File: src/rtl/traffic_light_monitor_if.sv
// rtl/traffic_light_monitor_if.sv - lamp drives, supervisor clear and monitor status bundle
interface traffic_light_monitor_if #(
   parameter int CNT_W = 7
);
   logic             r1;
   logic             y1;
   logic             g1;
   logic             r2;
   logic             y2;
   logic             g2;
   logic             fault_clr;
   logic [2:0]       phase;
   logic             phase_valid;
   logic [CNT_W-1:0] dwell;
   logic             fault;
   logic [2:0]       fault_code;
   logic             fault_evt;

   // Controller/supervisor side: drives lamps and the clear, reads status
   modport master (
      output r1, y1, g1, r2, y2, g2, fault_clr,
      input  phase, phase_valid, dwell, fault, fault_code, fault_evt
   );

   // Monitor side: observes lamps and the clear, reports status
   modport slave (
      input  r1, y1, g1, r2, y2, g2, fault_clr,
      output phase, phase_valid, dwell, fault, fault_code, fault_evt
   );
endinterface

File: src/rtl/traffic_light_monitor.sv
// rtl/traffic_light_monitor.sv - lamp-side phase decoder with transition, dwell and stuck checking
module traffic_light_monitor #(
   parameter int MIN_GREEN  = 4,
   parameter int MIN_YELLOW = 2,
   parameter int MAX_DWELL  = 64,
   parameter int CNT_W      = 7
) (
   input  logic                    clk,
   input  logic                    rst_n,
   traffic_light_monitor_if.slave  bus
);
   localparam logic [2:0] PH_G1R2 = 3'd0;
   localparam logic [2:0] PH_Y1R2 = 3'd1;
   localparam logic [2:0] PH_R1R2 = 3'd2;
   localparam logic [2:0] PH_R1G2 = 3'd3;
   localparam logic [2:0] PH_R1Y2 = 3'd4;
   localparam logic [2:0] PH_UNK  = 3'd7;

   localparam logic [2:0] FC_NONE    = 3'd0;
   localparam logic [2:0] FC_PATTERN = 3'd1;
   localparam logic [2:0] FC_EDGE    = 3'd2;
   localparam logic [2:0] FC_YELLOW  = 3'd3;
   localparam logic [2:0] FC_GREEN   = 3'd4;
   localparam logic [2:0] FC_STUCK   = 3'd5;

   localparam logic [CNT_W-1:0] DW_ONE   = CNT_W'(1);
   localparam logic [CNT_W-1:0] DW_MAX   = CNT_W'(MAX_DWELL);
   localparam logic [CNT_W-1:0] DW_MIN_G = CNT_W'(MIN_GREEN);
   localparam logic [CNT_W-1:0] DW_MIN_Y = CNT_W'(MIN_YELLOW);

   logic [2:0]       phase_q, phase_d;
   logic [CNT_W-1:0] dwell_q, dwell_d;
   logic             fault_q, fault_d;
   logic [2:0]       code_q, code_d;
   logic             evt_q, evt_d;
   logic [2:0]       sample_ph;
   logic             edge_ok;
   logic [2:0]       det;

   // Decode the sampled lamp pattern; anything not one of the five legal pairs is UNKNOWN
   always_comb begin
      sample_ph = PH_UNK;
      case ({bus.r1, bus.y1, bus.g1, bus.r2, bus.y2, bus.g2})
         6'b001_100: sample_ph = PH_G1R2;
         6'b010_100: sample_ph = PH_Y1R2;
         6'b100_100: sample_ph = PH_R1R2;
         6'b100_001: sample_ph = PH_R1G2;
         6'b100_010: sample_ph = PH_R1Y2;
         default:    sample_ph = PH_UNK;
      endcase
   end

   // Table of permitted phase changes between two legal phases
   always_comb begin
      edge_ok = 1'b0;
      case ({phase_q, sample_ph})
         {PH_G1R2, PH_Y1R2},
         {PH_Y1R2, PH_R1R2},
         {PH_Y1R2, PH_R1G2},
         {PH_R1R2, PH_R1G2},
         {PH_R1R2, PH_G1R2},
         {PH_R1G2, PH_R1Y2},
         {PH_R1Y2, PH_R1R2},
         {PH_R1Y2, PH_G1R2}: edge_ok = 1'b1;
         default:            edge_ok = 1'b0;
      endcase
   end

   // State register: phase/dwell tracker plus first-fault latch
   always_ff @(posedge clk or negedge rst_n) begin
      if (!rst_n) begin
         phase_q <= PH_UNK;
         dwell_q <= '0;
         fault_q <= 1'b0;
         code_q  <= FC_NONE;
         evt_q   <= 1'b0;
      end else begin
         phase_q <= phase_d;
         dwell_q <= dwell_d;
         fault_q <= fault_d;
         code_q  <= code_d;
         evt_q   <= evt_d;
      end
   end

   // Next state: advance phase/dwell, pick the lowest detected code, update the latch
   always_comb begin
      phase_d = phase_q;
      dwell_d = dwell_q;
      det     = FC_NONE;
      if (sample_ph == PH_UNK) begin
         phase_d = PH_UNK;
         dwell_d = '0;
         det     = FC_PATTERN;
      end else if (sample_ph == phase_q) begin
         if (dwell_q >= DW_MAX) begin
            det = FC_STUCK;
         end else begin
            dwell_d = dwell_q + DW_ONE;
         end
      end else begin
         phase_d = sample_ph;
         dwell_d = DW_ONE;
         // Entry from UNKNOWN carries no history, so nothing is checked
         if (phase_q != PH_UNK) begin
            if (!edge_ok) begin
               det = FC_EDGE;
            end else if ((phase_q == PH_Y1R2 || phase_q == PH_R1Y2) && dwell_q < DW_MIN_Y) begin
               det = FC_YELLOW;
            end else if ((phase_q == PH_G1R2 || phase_q == PH_R1G2) && dwell_q < DW_MIN_G) begin
               det = FC_GREEN;
            end
         end
      end

      evt_d   = (det != FC_NONE);
      fault_d = fault_q;
      code_d  = code_q;
      if (bus.fault_clr) begin
         fault_d = 1'b0;
         code_d  = FC_NONE;
      end
      // A detection in the clear cycle re-latches with the fresh code
      if (evt_d && (!fault_q || bus.fault_clr)) begin
         fault_d = 1'b1;
         code_d  = det;
      end
   end

   // Outputs come straight from registers
   always_comb begin
      bus.phase       = phase_q;
      bus.phase_valid = (phase_q != PH_UNK);
      bus.dwell       = dwell_q;
      bus.fault       = fault_q;
      bus.fault_code  = code_q;
      bus.fault_evt   = evt_q;
   end
endmodule

File: src/flat_wrapper.sv
// flat-port wrapper written by rule: the top's interface ports become plain ports
module traffic_light_monitor_flat 
#(
   parameter int MIN_GREEN  = 4,
   parameter int MIN_YELLOW = 2,
   parameter int MAX_DWELL  = 64,
   parameter int CNT_W      = 7
)
  (clk, rst_n, bus_r1, bus_y1, bus_g1, bus_r2, bus_y2, bus_g2, bus_fault_clr, bus_phase, bus_phase_valid, bus_dwell, bus_fault, bus_fault_code, bus_fault_evt);
  traffic_light_monitor_if #(.CNT_W(CNT_W)) bus_i ();
  input  logic clk;
  input  logic rst_n;
  input wire logic [$bits(bus_i.r1)-1:0] bus_r1;
  input wire logic [$bits(bus_i.y1)-1:0] bus_y1;
  input wire logic [$bits(bus_i.g1)-1:0] bus_g1;
  input wire logic [$bits(bus_i.r2)-1:0] bus_r2;
  input wire logic [$bits(bus_i.y2)-1:0] bus_y2;
  input wire logic [$bits(bus_i.g2)-1:0] bus_g2;
  input wire logic [$bits(bus_i.fault_clr)-1:0] bus_fault_clr;
  output wire logic [$bits(bus_i.phase)-1:0] bus_phase;
  output wire logic [$bits(bus_i.phase_valid)-1:0] bus_phase_valid;
  output wire logic [$bits(bus_i.dwell)-1:0] bus_dwell;
  output wire logic [$bits(bus_i.fault)-1:0] bus_fault;
  output wire logic [$bits(bus_i.fault_code)-1:0] bus_fault_code;
  output wire logic [$bits(bus_i.fault_evt)-1:0] bus_fault_evt;
  assign bus_i.r1 = bus_r1;
  assign bus_i.y1 = bus_y1;
  assign bus_i.g1 = bus_g1;
  assign bus_i.r2 = bus_r2;
  assign bus_i.y2 = bus_y2;
  assign bus_i.g2 = bus_g2;
  assign bus_i.fault_clr = bus_fault_clr;
  assign bus_phase = bus_i.phase;
  assign bus_phase_valid = bus_i.phase_valid;
  assign bus_dwell = bus_i.dwell;
  assign bus_fault = bus_i.fault;
  assign bus_fault_code = bus_i.fault_code;
  assign bus_fault_evt = bus_i.fault_evt;
  traffic_light_monitor #(.MIN_GREEN(MIN_GREEN), .MIN_YELLOW(MIN_YELLOW), .MAX_DWELL(MAX_DWELL), .CNT_W(CNT_W)) u_core (.clk(clk), .rst_n(rst_n), .bus(bus_i));
endmodule
File: config.mk
export PLATFORM = asap7
export DESIGN_NAME = traffic_light_monitor_flat
export DESIGN_NICKNAME = d
export VERILOG_FILES = /design/src/rtl/traffic_light_monitor_if.sv /design/src/rtl/traffic_light_monitor.sv /design/src/flat_wrapper.sv
export SDC_FILE = /design/constraint.sdc
export NUM_CORES = 1
export LEC_CHECK = 0
export BUFFER_PORTS_ARGS = -buffer_cell BUFx3_ASAP7_75t_R
export CORE_MARGIN = 1.2
export CORE_UTILIZATION = 30
export CORNER = WC
export DETAILED_ROUTE_END_ITERATION = 8
export PLACE_DENSITY_LB_ADDON = 0.12
export SETUP_SLACK_MARGIN = 2.0
export SYNTH_ARGS = -nofsm -noshare
export SYNTH_HDL_FRONTEND = slang
export SYNTH_SLANG_ARGS = --single-unit
File: constraint.sdc
# times in ps, capacitances in fF
create_clock -name clk -period 1180 [get_ports clk]
set_clock_uncertainty 15 [all_clocks]
set_input_delay 118 -clock clk [delete_from_list [all_inputs] [get_ports clk]]
set_output_delay 118 -clock clk [all_outputs]
set_load 5 [all_outputs]
==> metrics.md, run 1 <==
| Metric | Value |
|---|---|
| GPL Wtd Cong | 0.529 |
| Commonest cells after routing, fill and taps aside | INVx1, BUFx3, DFFASRHQNx1, TIEHIx1, AND3x1 |
| Synthesis warning total | 1 |
| Initial Utilization | 31.9% |
| Largest net degree at the start of global routing | 16 |
| TNS Setup | 0 ps |
| Critical Path Source Type | input port |
| Max Fclk | 1740 MHz |
| N_diodes | 0 |
| Post-CTS resize count | 0 |
| Number of max-cap violations | 0 |
| DR vias/cell | 5.76 |
| Syn Inst Count | 137 |
| Layout Cells excl Fill | 227 |
| Synth cell types | 38 |
| Syn avg cell area | 0.129 um^2 |
| Worst Setup Path Type | in -> reg |
| Fin crit period | 576 ps |
| Setup Viol. Count Final | 0 |
| Number of synthesized register bits | 15 |
| Core region area | 55.5 um^2 |
| Clk Latency, worst-skew pair | 63 ps |
| Worst VDD drop | 228 uV |
| Die area | 102 um^2 |
| CP endpoint kind | flip-flop |
| Routed wire length | 347 um |
| Length in cells of the worst reg-to-reg path | 8 |
| Nets@finish | 183 |
| Placed wire-length estimate | 286 um |
| Place WS | 533 ps |
| Routed via count | 1,308 |
| Reg2reg end | u_core.bus.fault_code[2]$_DFFE_PN0P_ |
| Final WS setup | 604 ps |
| Relative slew slack | 62.5% |
| H-tree depth | 1 |
| P&R area growth vs syn | 22.5% |
| Final Hold Viols | 0 |
| Row cnt | 27 |
| Post-CTS Setup Bufs | 0 |
| Max Transition Viols Final | 0 |
| Worst r2r src | u_core.bus.phase[0]$_DFFE_PN1P_ |
| Root Buffer Master | BUFx2 |
| Post-route design area | 21.7 um^2 |
| Crit path DAT | 597 ps |
| Flop2flop setup slack | 638 ps |
| Clock Sink Count | 15 |
| All-Layer GR Usage | 4.33% |
| 1st-iter DRT viols | 30 |
| TritonRoute pass-1 iters | 3 |
| Fin crit share | 48.8% |
| Ports | 25 |
| Clk slew on worst S/H paths | 42 ps |
| CTS tree | done |
| DP Area | 21.4 um^2 |
| Synth Cell Area | 17.7 um^2 |
| Vias in the first global route | 1,255 |
| Leakage power | 254 nW |
| Worst EP required | 1201 ps |
| Placed instance count | 223 |
| Post-CTS Hold Fix Bufs | 0 |
| Wire per inst | 1.53 um |
| Die Y | 10.1 um |
| Status | complete, no violations |
| Most common cell after layout, fill and taps aside | INVx1 |
| First-pass GRT wire length | 575 um |
| Pwr per Cell Area | 986 nW/um^2 |
| RSZ-0062 raised after global routing | false |
| I/O Buffers | 24 |
| Clock tree buffer depth | 2 |
| Hold Path Class | in -> async |
| Total power | 0.0214 mW |
| CP max FO | 8 |
| Final ANT Viol Nets | 0 |
| Num CTS Buffers | 3 |
| Die width | 10.1 um |
| Seq/Total Area, Yosys | 32.1% |
| Worst-margin pin slew | 120 ps |
| Share of cells above drive strength 1 | 38.2% |
| DR DRC count | 0 |
| GRT overflow | 0 |
state kept, by name (all words and copies together), names as in the netlist:
signal and count:
u_core.bus.fault_evt 1, u_core.bus.fault 1, u_core.bus.fault_code 3, u_core.bus.dwell 7, u_core.bus.phase 3
final cells by class:
type	count	area, um^2
clock buffers	4	0.292
fillers	297	33.8
inverters	29	1.31
multi-input cells	86	10.1
flip-flops and latches	15	5.69
well taps	54	1.57
tie cells	15	0.656
repair buffers	24	2.10
power breakdown:
group | switching [mW] | internal [mW] | total [mW]
clock network | 0.00373 | 0.00268 | 0.00641
registers | 0.000283 | 0.00823 | 0.00855
logic | 0.00365 | 0.00260 | 0.00647
total | 0.00766 | 0.0135 | 0.0214
through the flow:
stage	hold WS, ps	utilization, %
after floorplan	60.2	-
after global placement	69.7	38.6
after detailed placement	71.5	38.6
after CTS	32.3	39.1
after global routing	31.0	39.1
final	33.0	39.1
synth_stat cells:
master | n | area share [%]
XOR2x2 | 4 | 3.6
OA211x2 | 3 | 2.0
BUFx6f | 2 | 1.6
OR2x2 | 5 | 2.5
AND2x2 | 3 | 1.5
AND4x2 | 1 | 0.66
AO21x1 | 3 | 1.5
AND5x1 | 4 | 2.6
NOR3x1 | 1 | 0.90
INVx3 | 1 | 0.41
AO221x1 | 1 | 0.82
AND4x1 | 4 | 2.3
NOR2x1 | 4 | 2.0
AO33x2 | 1 | 0.82
INVx2 | 1 | 0.33
NAND2x1 | 5 | 2.5
OA31x2 | 1 | 1.2
AND3x1 | 9 | 4.4
XNOR2x2 | 7 | 6.3
NAND2x2 | 1 | 0.82
OR5x2 | 2 | 1.5
AOI221x1 | 1 | 1.2
AO32x1 | 1 | 0.66
BUFx2 | 4 | 1.6
TIEHIx1 | 1 | 0.25
AO31x2 | 1 | 1.3
OR4x1 | 3 | 1.7
INVx1 | 27 | 6.7
OAI21x1 | 3 | 2.0
OR3x2 | 1 | 0.58
OA21x2 | 2 | 1.2
AO211x2 | 1 | 1.3
AND5x2 | 1 | 1.6
AOI211x1 | 1 | 0.99
DFFASRHQNx1 | 15 | 32
AO21x2 | 2 | 1.2
AOI21x1 | 3 | 2.0
OR3x1 | 7 | 3.5
per-layer routing:
layer | vias to the layer above | wire length, um | global-route usage (%)
M3 | 41 | 176 | 9.16
M4 | 17 | 13 | 0.726
M7 | - | 0 | 0
M1 | 526 | - | -
M5 | 0 | 17 | 2.01
M6 | 0 | 0 | 0
M2 | 724 | 140 | 9.09
critical path, cell delays in order:
cell	delay [ps]
BUFx3	33
OR2x2	41
OR5x2	101
NAND2x2	39
XNOR2x2	66
NOR3x1	56
AOI211x1	54
OAI21x1	45
AO21x2	41
logic make-up (layout without fill, tap and decap cells):
family	Yosys count	count (layout)	share of synthesized area [%]
AOI/OAI and AO/OA	24	24	18.0
DFF	15	15	32.1
buffers and inverters	35	57	10.7
and+or+nand+nor	51	51	29.0
other	1	15	0.247
xor gates and xnor gates	11	11	9.95
how the worst max path moves through the flow:
stage / startpoint / endpoint
2_1_floorplan: bus_y1 / u_core.bus.fault_code[0]$_DFFE_PN0P_
3_3_place_gp: bus_y1 / u_core.bus.fault_code[2]$_DFFE_PN0P_
3_5_place_dp: bus_y1 / u_core.bus.fault$_DFFE_PN0P_
4_1_cts: bus_y1 / u_core.bus.fault_code[2]$_DFFE_PN0P_
5_1_grt: bus_y1 / u_core.bus.fault_code[2]$_DFFE_PN0P_
6_report: bus_y1 / u_core.bus.fault_code[2]$_DFFE_PN0P_
Power figures use the tool's default switching activity.
==> inputs of run 2 (changes only) <==
==> constraint.sdc (replaced) <==
# times in ps, capacitances in fF
create_clock -name clk -period 570 [get_ports clk]
set_clock_uncertainty 15 [all_clocks]
set_input_delay 57 -clock clk [delete_from_list [all_inputs] [get_ports clk]]
set_output_delay 57 -clock clk [all_outputs]
set_load 5 [all_outputs]
==> run 2 against run 1 <==
  * Non-clock buffer count is 9 higher
  * Sequential cell count stayed put
  * Critical path depth is 1 lower
  * Cell count is 4.0% higher
  * Critical path type is now reg -> reg
  * Largest cell class unchanged
==> metrics.md, run 2 (synthesis gave the netlist of run 1 again) <==
| Metric | Value |
|---|---|
| Status | complete, no violations |
| Fin crit period | 519 ps |
| CP peak stage delay | 121 ps (+20 ps) |
| RSZ-0062 raised after global routing | false |
| 1st-iter DRT viols | 23 (-23%) |
| Ports | 25 (unchanged) |
| Critical Path Source Type | flip-flop |
| Post-CTS resize count | 0 (unchanged) |
| Die width | 10.1 um (unchanged) |
| Worst VDD drop | 418 uV (+83%) |
| CP endpoint kind | flip-flop |
| Clock tree buffer depth | 2 (unchanged) |
| Commonest cells after routing, fill and taps aside | INVx1, BUFx3, DFFASRHQNx1, TIEHIx1, BUFx2 |
| Largest net degree at the start of global routing | 13 (-3) |
| Row cnt | 27 (unchanged) |
| Placed wire-length estimate | 287 um (+0.21%) |
| Die area | 102 um^2 (unchanged) |
| Most common cell after layout, fill and taps aside | INVx1 |
| Max Fclk | 1930 MHz |
| DR vias/cell | 5.75 (-0.21%) |
| Leakage power | 266 nW (+4.6%) |
| Number of max-cap violations | 0 (unchanged) |
| Crit path DAT | 542 ps (-55 ps) |
| Crit-path cells | INVx1, OR3x1, NAND2x1, AO33x2, AO211x2, AOI211x1, OAI21x1, AO21x2 |
| Root Buffer Master | BUFx2 |
| Fin crit share | 91.1% |
| I/O Buffers | 24 (unchanged) |
| GRT overflow | 0 (unchanged) |
| H-tree depth | 1 (unchanged) |
| Die Y | 10.1 um (unchanged) |
| Routed wire length | 355 um (+2.3%) |
| Clk slew on worst S/H paths | 43 ps (about the same) |
| Pwr per Cell Area | 2020 nW/um^2 (+100%) |
| DR DRC count | 0 (unchanged) |
| P&R area growth vs syn | 26.3% |
| Relative slew slack | 71.2% (+8.6 points) |
| TNS Setup | 0 ps (unchanged) |
| Vias in the first global route | 1,296 (+3.3%) |
| Worst-margin pin slew | 92.3 ps (-27.6 ps) |
| Clock Sink Count | 15 (unchanged) |
| Num CTS Buffers | 3 (unchanged) |
| Length in cells of the worst reg-to-reg path | 8 (unchanged) |
| Wire per inst | 1.50 um (-1.6%) |
| Core region area | 55.5 um^2 (unchanged) |
| All-Layer GR Usage | 4.53% (+0.20 points) |
| TritonRoute pass-1 iters | 3 (unchanged) |
| GPL Wtd Cong | 0.503 (-4.9%) |
| Share of cells above drive strength 1 | 41.2% (+3.1 points) |
| Worst EP required | 593 ps (-608 ps) |
| CTS tree | done |
| CP max FO | 5 (-3) |
| Setup Viol. Count Final | 0 (unchanged) |
| Post-CTS Setup Bufs | 0 (unchanged) |
| Post-CTS Hold Fix Bufs | 3 (+3) |
| Number of flip-flops in the largest register | 7 (unchanged) |
| Initial Utilization | 31.9% (unchanged) |
| Final Hold Viols | 0 (unchanged) |
| Max Transition Viols Final | 0 (unchanged) |
| Nets@finish | 192 (+4.9%) |
| Clk Latency, worst-skew pair | 64 ps (about the same) |
| Hold Path Class | in -> async |
| Worst Setup Path Type | reg -> reg |
| Total power | 0.0451 mW (+110%) |
| Slowest CP cell | DFFASRHQNx1 |
| N_diodes | 0 (unchanged) |
| Final ANT Viol Nets | 0 (unchanged) |
| Routed via count | 1,357 (+3.7%) |
| First-pass GRT wire length | 598 um (+4.0%) |
run 2: metrics by stage:
step	setup WS [ps]	std cells	area [um^2]	hold WS (ps)	utilization [%]
after floorplan	14.8	151	18.3	-0.842	-
after global placement	14.7	229	21.9	51.8	39.4
after detailed placement	11.0	229	21.9	52.0	39.4
after CTS	48.4	236	22.4	1.10	40.3
after global routing	25.3	236	22.4	2.43	40.3
final	50.9	236	22.4	1.34	40.3
run 2: worst paths after layout:
check	end	slack, ps	start
worst max-delay path	u_core.bus.fault_code[2]$_DFFE_PN0P_	51	u_core.bus.phase[0]$_DFFE_PN1P_
worst min-delay path	u_core.bus.phase[0]$_DFFE_PN1P_	1	rst_n
worst max register to register	u_core.bus.fault_code[2]$_DFFE_PN0P_	51	u_core.bus.phase[0]$_DFFE_PN1P_
worst min register to register	u_core.bus.fault_code[0]$_DFFE_PN0P_	68	u_core.bus.fault_code[0]$_DFFE_PN0P_
max in group asynchronous	u_core.bus.fault_evt$_DFF_PN0_	451	rst_n
min in group clk	u_core.bus.fault$_DFFE_PN0P_	15	bus_fault_clr
run 2: cell type report:
type / instances / area [um^2]
tie: 15 / 0.656
inverter: 29 / 1.31
sequential: 15 / 5.69
timing repair buffer: 33 / 2.77
fill: 318 / 33.1
multi-input combinational: 86 / 10.1
tap: 54 / 1.57
clock buffer: 4 / 0.292
run 2: routing by layer:
metal	vias up	share of wire [%]	wire, um	global-route usage [%]
M1	544	-	-	-
M2	738	37	133	8.79
M3	58	52	183	10.0
M4	17	5.1	18	0.927
M5	0	5.4	19	2.13
M6	0	0	0	0
M7	-	0	0	0
run 2: critical path, delay by kind of cell, from the launching register on:
kind                   cells  cell delay [ps]
AO/OA/AOI/OAI              5              236
buffers and inverters      1               46
flip-flops                 1              121
AND/OR/NAND/NOR            2               74
run 2: where the power goes:
group          switching [mW]  internal, mW
Sequential           0.000490        0.0170
Combinational         0.00785       0.00603
Clock                 0.00791       0.00555
==> inputs of run 3 (changes only) <==
--- a/config.mk
+++ b/config.mk
@@ -5,11 +5,12 @@
 export SDC_FILE = /design/constraint.sdc
 export NUM_CORES = 1
 export LEC_CHECK = 0
-export BUFFER_PORTS_ARGS = -buffer_cell BUFx3_ASAP7_75t_R
+export CORE_ASPECT_RATIO = 0.5
 export CORE_MARGIN = 1.2
 export CORE_UTILIZATION = 30
 export CORNER = WC
 export DETAILED_ROUTE_END_ITERATION = 8
+export DONT_BUFFER_PORTS = 1
 export PLACE_DENSITY_LB_ADDON = 0.12
 export SETUP_SLACK_MARGIN = 2.0
 export SYNTH_ARGS = -nofsm -noshare
==> run 3 against run 2 <==
  * Cell area down 11%
  * Die area is 2.2% higher
  * Critical path depth did not move
  * Combinational power fell by 22%
  * Via count decreased by 7.4%
  * Largest cell class unchanged
  * Largest power group is now clock
==> metrics.md, run 3 (synthesis gave the netlist of run 1 again) <==
| Metric | Value |
|---|---|
| Vias in the first global route | 1,130 (-13%) |
| Final ANT Viol Nets | 0 (unchanged) |
| Crit path DAT | 555 ps (+13 ps) |
| Place WS | 32.3 ps (+21.3 ps) |
| Slowest CP cell | DFFASRHQNx1 |
| Setup Viol. Count Final | 0 (unchanged) |
| H-tree depth | 1 (unchanged) |
| Crit-path cells | INVx1, OR3x1, NAND2x1, AO33x2, AO211x2, AOI211x1, OAI21x1, AO21x2 |
| Worst Setup Path Type | reg -> reg |
| Critical Path Source Type | flip-flop |
| Core region area | 55.4 um^2 (-0.18%) |
| Reg2reg end | u_core.bus.fault_code[2]$_DFFE_PN0P_ |
| Die width | 13.3 um (+32%) |
| Placed instance count | 187 (-18%) |
| CTS tree | done |
| Commonest cells after routing, fill and taps aside | INVx1, DFFASRHQNx1, TIEHIx1 |
| Area of the multi-input gates | 10.1 um^2 (unchanged) |
| Pwr per Cell Area | 2520 nW/um^2 (+25%) |
| # fillers | 277 (-13%) |
| Routed wire length | 357 um (+0.56%) |
| Kind of cell adding the most delay to the critical path | compound AO/OA/AOI/OAI gates |
| 1st-iter DRT viols | 38 (+65%) |
| Clk slew on worst S/H paths | 30 ps (-12 ps) |
| CP peak stage delay | 123 ps (+2 ps) |
| Max Fclk | 1910 MHz (-1.0%) |
| Layout Cells excl Fill | 195 (-17%) |
| Clock tree buffer depth | 2 (unchanged) |
| Hold Path Class | in -> async |
| Clk Latency, worst-skew pair | 72 ps (+8 ps) |
| DR DRC count | 0 (unchanged) |
| Leakage power | 214 nW (-19%) |
| Share of cells above drive strength 1 | 31.8% (-9.4 points) |
| Die area | 104 um^2 (+2.2%) |
| Routed via count | 1,256 (-7.4%) |
| Number of flip-flops in the largest register | 7 (unchanged) |
| Final Hold Viols | 0 (unchanged) |
| Most common cell after layout, fill and taps aside | INVx1 |
| Clock Sink Count | 15 (unchanged) |
| Fin crit period | 524 ps (+5.40 ps) |
| GRT overflow | 0 (unchanged) |
| CP max FO | 6 (+1) |
| First-pass GRT wire length | 570 um (-4.7%) |
| Number of max-cap violations | 0 (unchanged) |
| Worst EP required | 600 ps (+8 ps) |
| RSZ-0062 raised after global routing | false |
| CP endpoint kind | flip-flop |
| GPL Wtd Cong | 0.547 (+8.7%) |
| Ports | 25 (unchanged) |
| Root Buffer Master | BUFx4 |
| Worst-margin pin slew | 117 ps (+24.8 ps) |
| I/O Buffers | 0 (-100%) |
| Num CTS Buffers | 3 (unchanged) |
| Nets@finish | 167 (-13%) |
| All-Layer GR Usage | 4.32% (-0.21 points) |
| Worst VDD drop | 1190 uV (+180%) |
| Status | complete, no violations |
| TritonRoute pass-1 iters | 4 (+1) |
| Wire per inst | 1.83 um (+22%) |
| TNS Setup | 0 ps (unchanged) |
| Largest net degree at the start of global routing | 16 (+3) |
| Relative slew slack | 63.4% (-7.7 points) |
| Row cnt | 19 (-30%) |
| Placed wire-length estimate | 282 um (-1.6%) |
| Fin crit share | 92.0% (+0.95 points) |
| Critical path buffers and inverters | 1 (unchanged) |
| Die Y | 7.84 um (-22%) |
| Worst r2r src | u_core.bus.phase[0]$_DFFE_PN1P_ |
| N_diodes | 0 (unchanged) |
| DR vias/cell | 6.44 (+12%) |
| Initial Utilization | 32.0% (+0.059 points) |
| Final WS setup | 45.5 ps (-5.40 ps) |
| Max Transition Viols Final | 0 (unchanged) |
| Total power | 0.0503 mW (+11%) |
| Flop2flop setup slack | 46 ps (-5 ps) |
| FF/Latch Area | 5.69 um^2 (unchanged) |
| Length in cells of the worst reg-to-reg path | 8 (unchanged) |
| P&R area growth vs syn | 12.6% |
[run 3: power by group]
group | leakage (nW) | internal [mW] | switching (mW) | total, mW
clock network | 9.19 | 0.0131 | 0.00850 | 0.0217
logic | 170 | 0.00441 | 0.00638 | 0.0110
registers | 34.4 | 0.0171 | 0.000533 | 0.0177
[run 3: through the flow]
| stage | hold slack (ps) | cell area [um^2] | utilization [%] |
|---|---|---|---|
| after CTS | 1.70 | 20.0 | 36.0 |
| after detailed placement | 0.534 | 19.2 | 34.6 |
| after global routing | 4.15 | 20.0 | 36.0 |
| final | 1.46 | 20.0 | 36.0 |
| after global placement | 0.607 | 19.2 | 34.6 |
| after floorplan | -0.842 | 18.3 | - |
[run 3: worst max-delay path by stage]
stage	start	to	slack, ps	cells after the start
global route	u_core.bus.phase[0]$_DFFE_PN1P_	u_core.bus.fault_code[2]$_DFFE_PN0P_	16	8
CTS	u_core.bus.phase[0]$_DFFE_PN1P_	u_core.bus.fault_code[2]$_DFFE_PN0P_	42	8
floorplan	bus_y1	u_core.bus.fault_code[0]$_DFFE_PN0P_	15	10
detailed placement	bus_g2	u_core.bus.fault_code[0]$_DFFE_PN0P_	32	9
global placement	bus_g2	u_core.bus.fault_code[0]$_DFFE_PN0P_	34	9
finish	u_core.bus.phase[0]$_DFFE_PN1P_	u_core.bus.fault_code[2]$_DFFE_PN0P_	46	8
[run 3: layout make-up]
class / instances / area share (%)
Clock buffer: 4 / 2.56
Inverter: 29 / 6.57
Multi-Input combinational cell: 86 / 50.6
Sequential cell: 15 / 28.5
Tap cell: 38 / 5.55
Tie cell: 15 / 3.29
Timing Repair Buffer: 8 / 2.92
[run 3: timing repair]
item | CTS | global route
setup buffers | 0 | 0
gates resized for setup | 0 | 0
hold buffers | 4 | 0
hold endpoints to repair | 17 | 0
[run 3: per-layer routing]
layer	global-route usage (%)	up-vias	wire length, um
M1	-	494	-
M7	0	-	0
M5	1.17	0	12
M2	10.1	685	158
M4	1.84	18	28
M6	0	0	0
M3	7.97	59	157
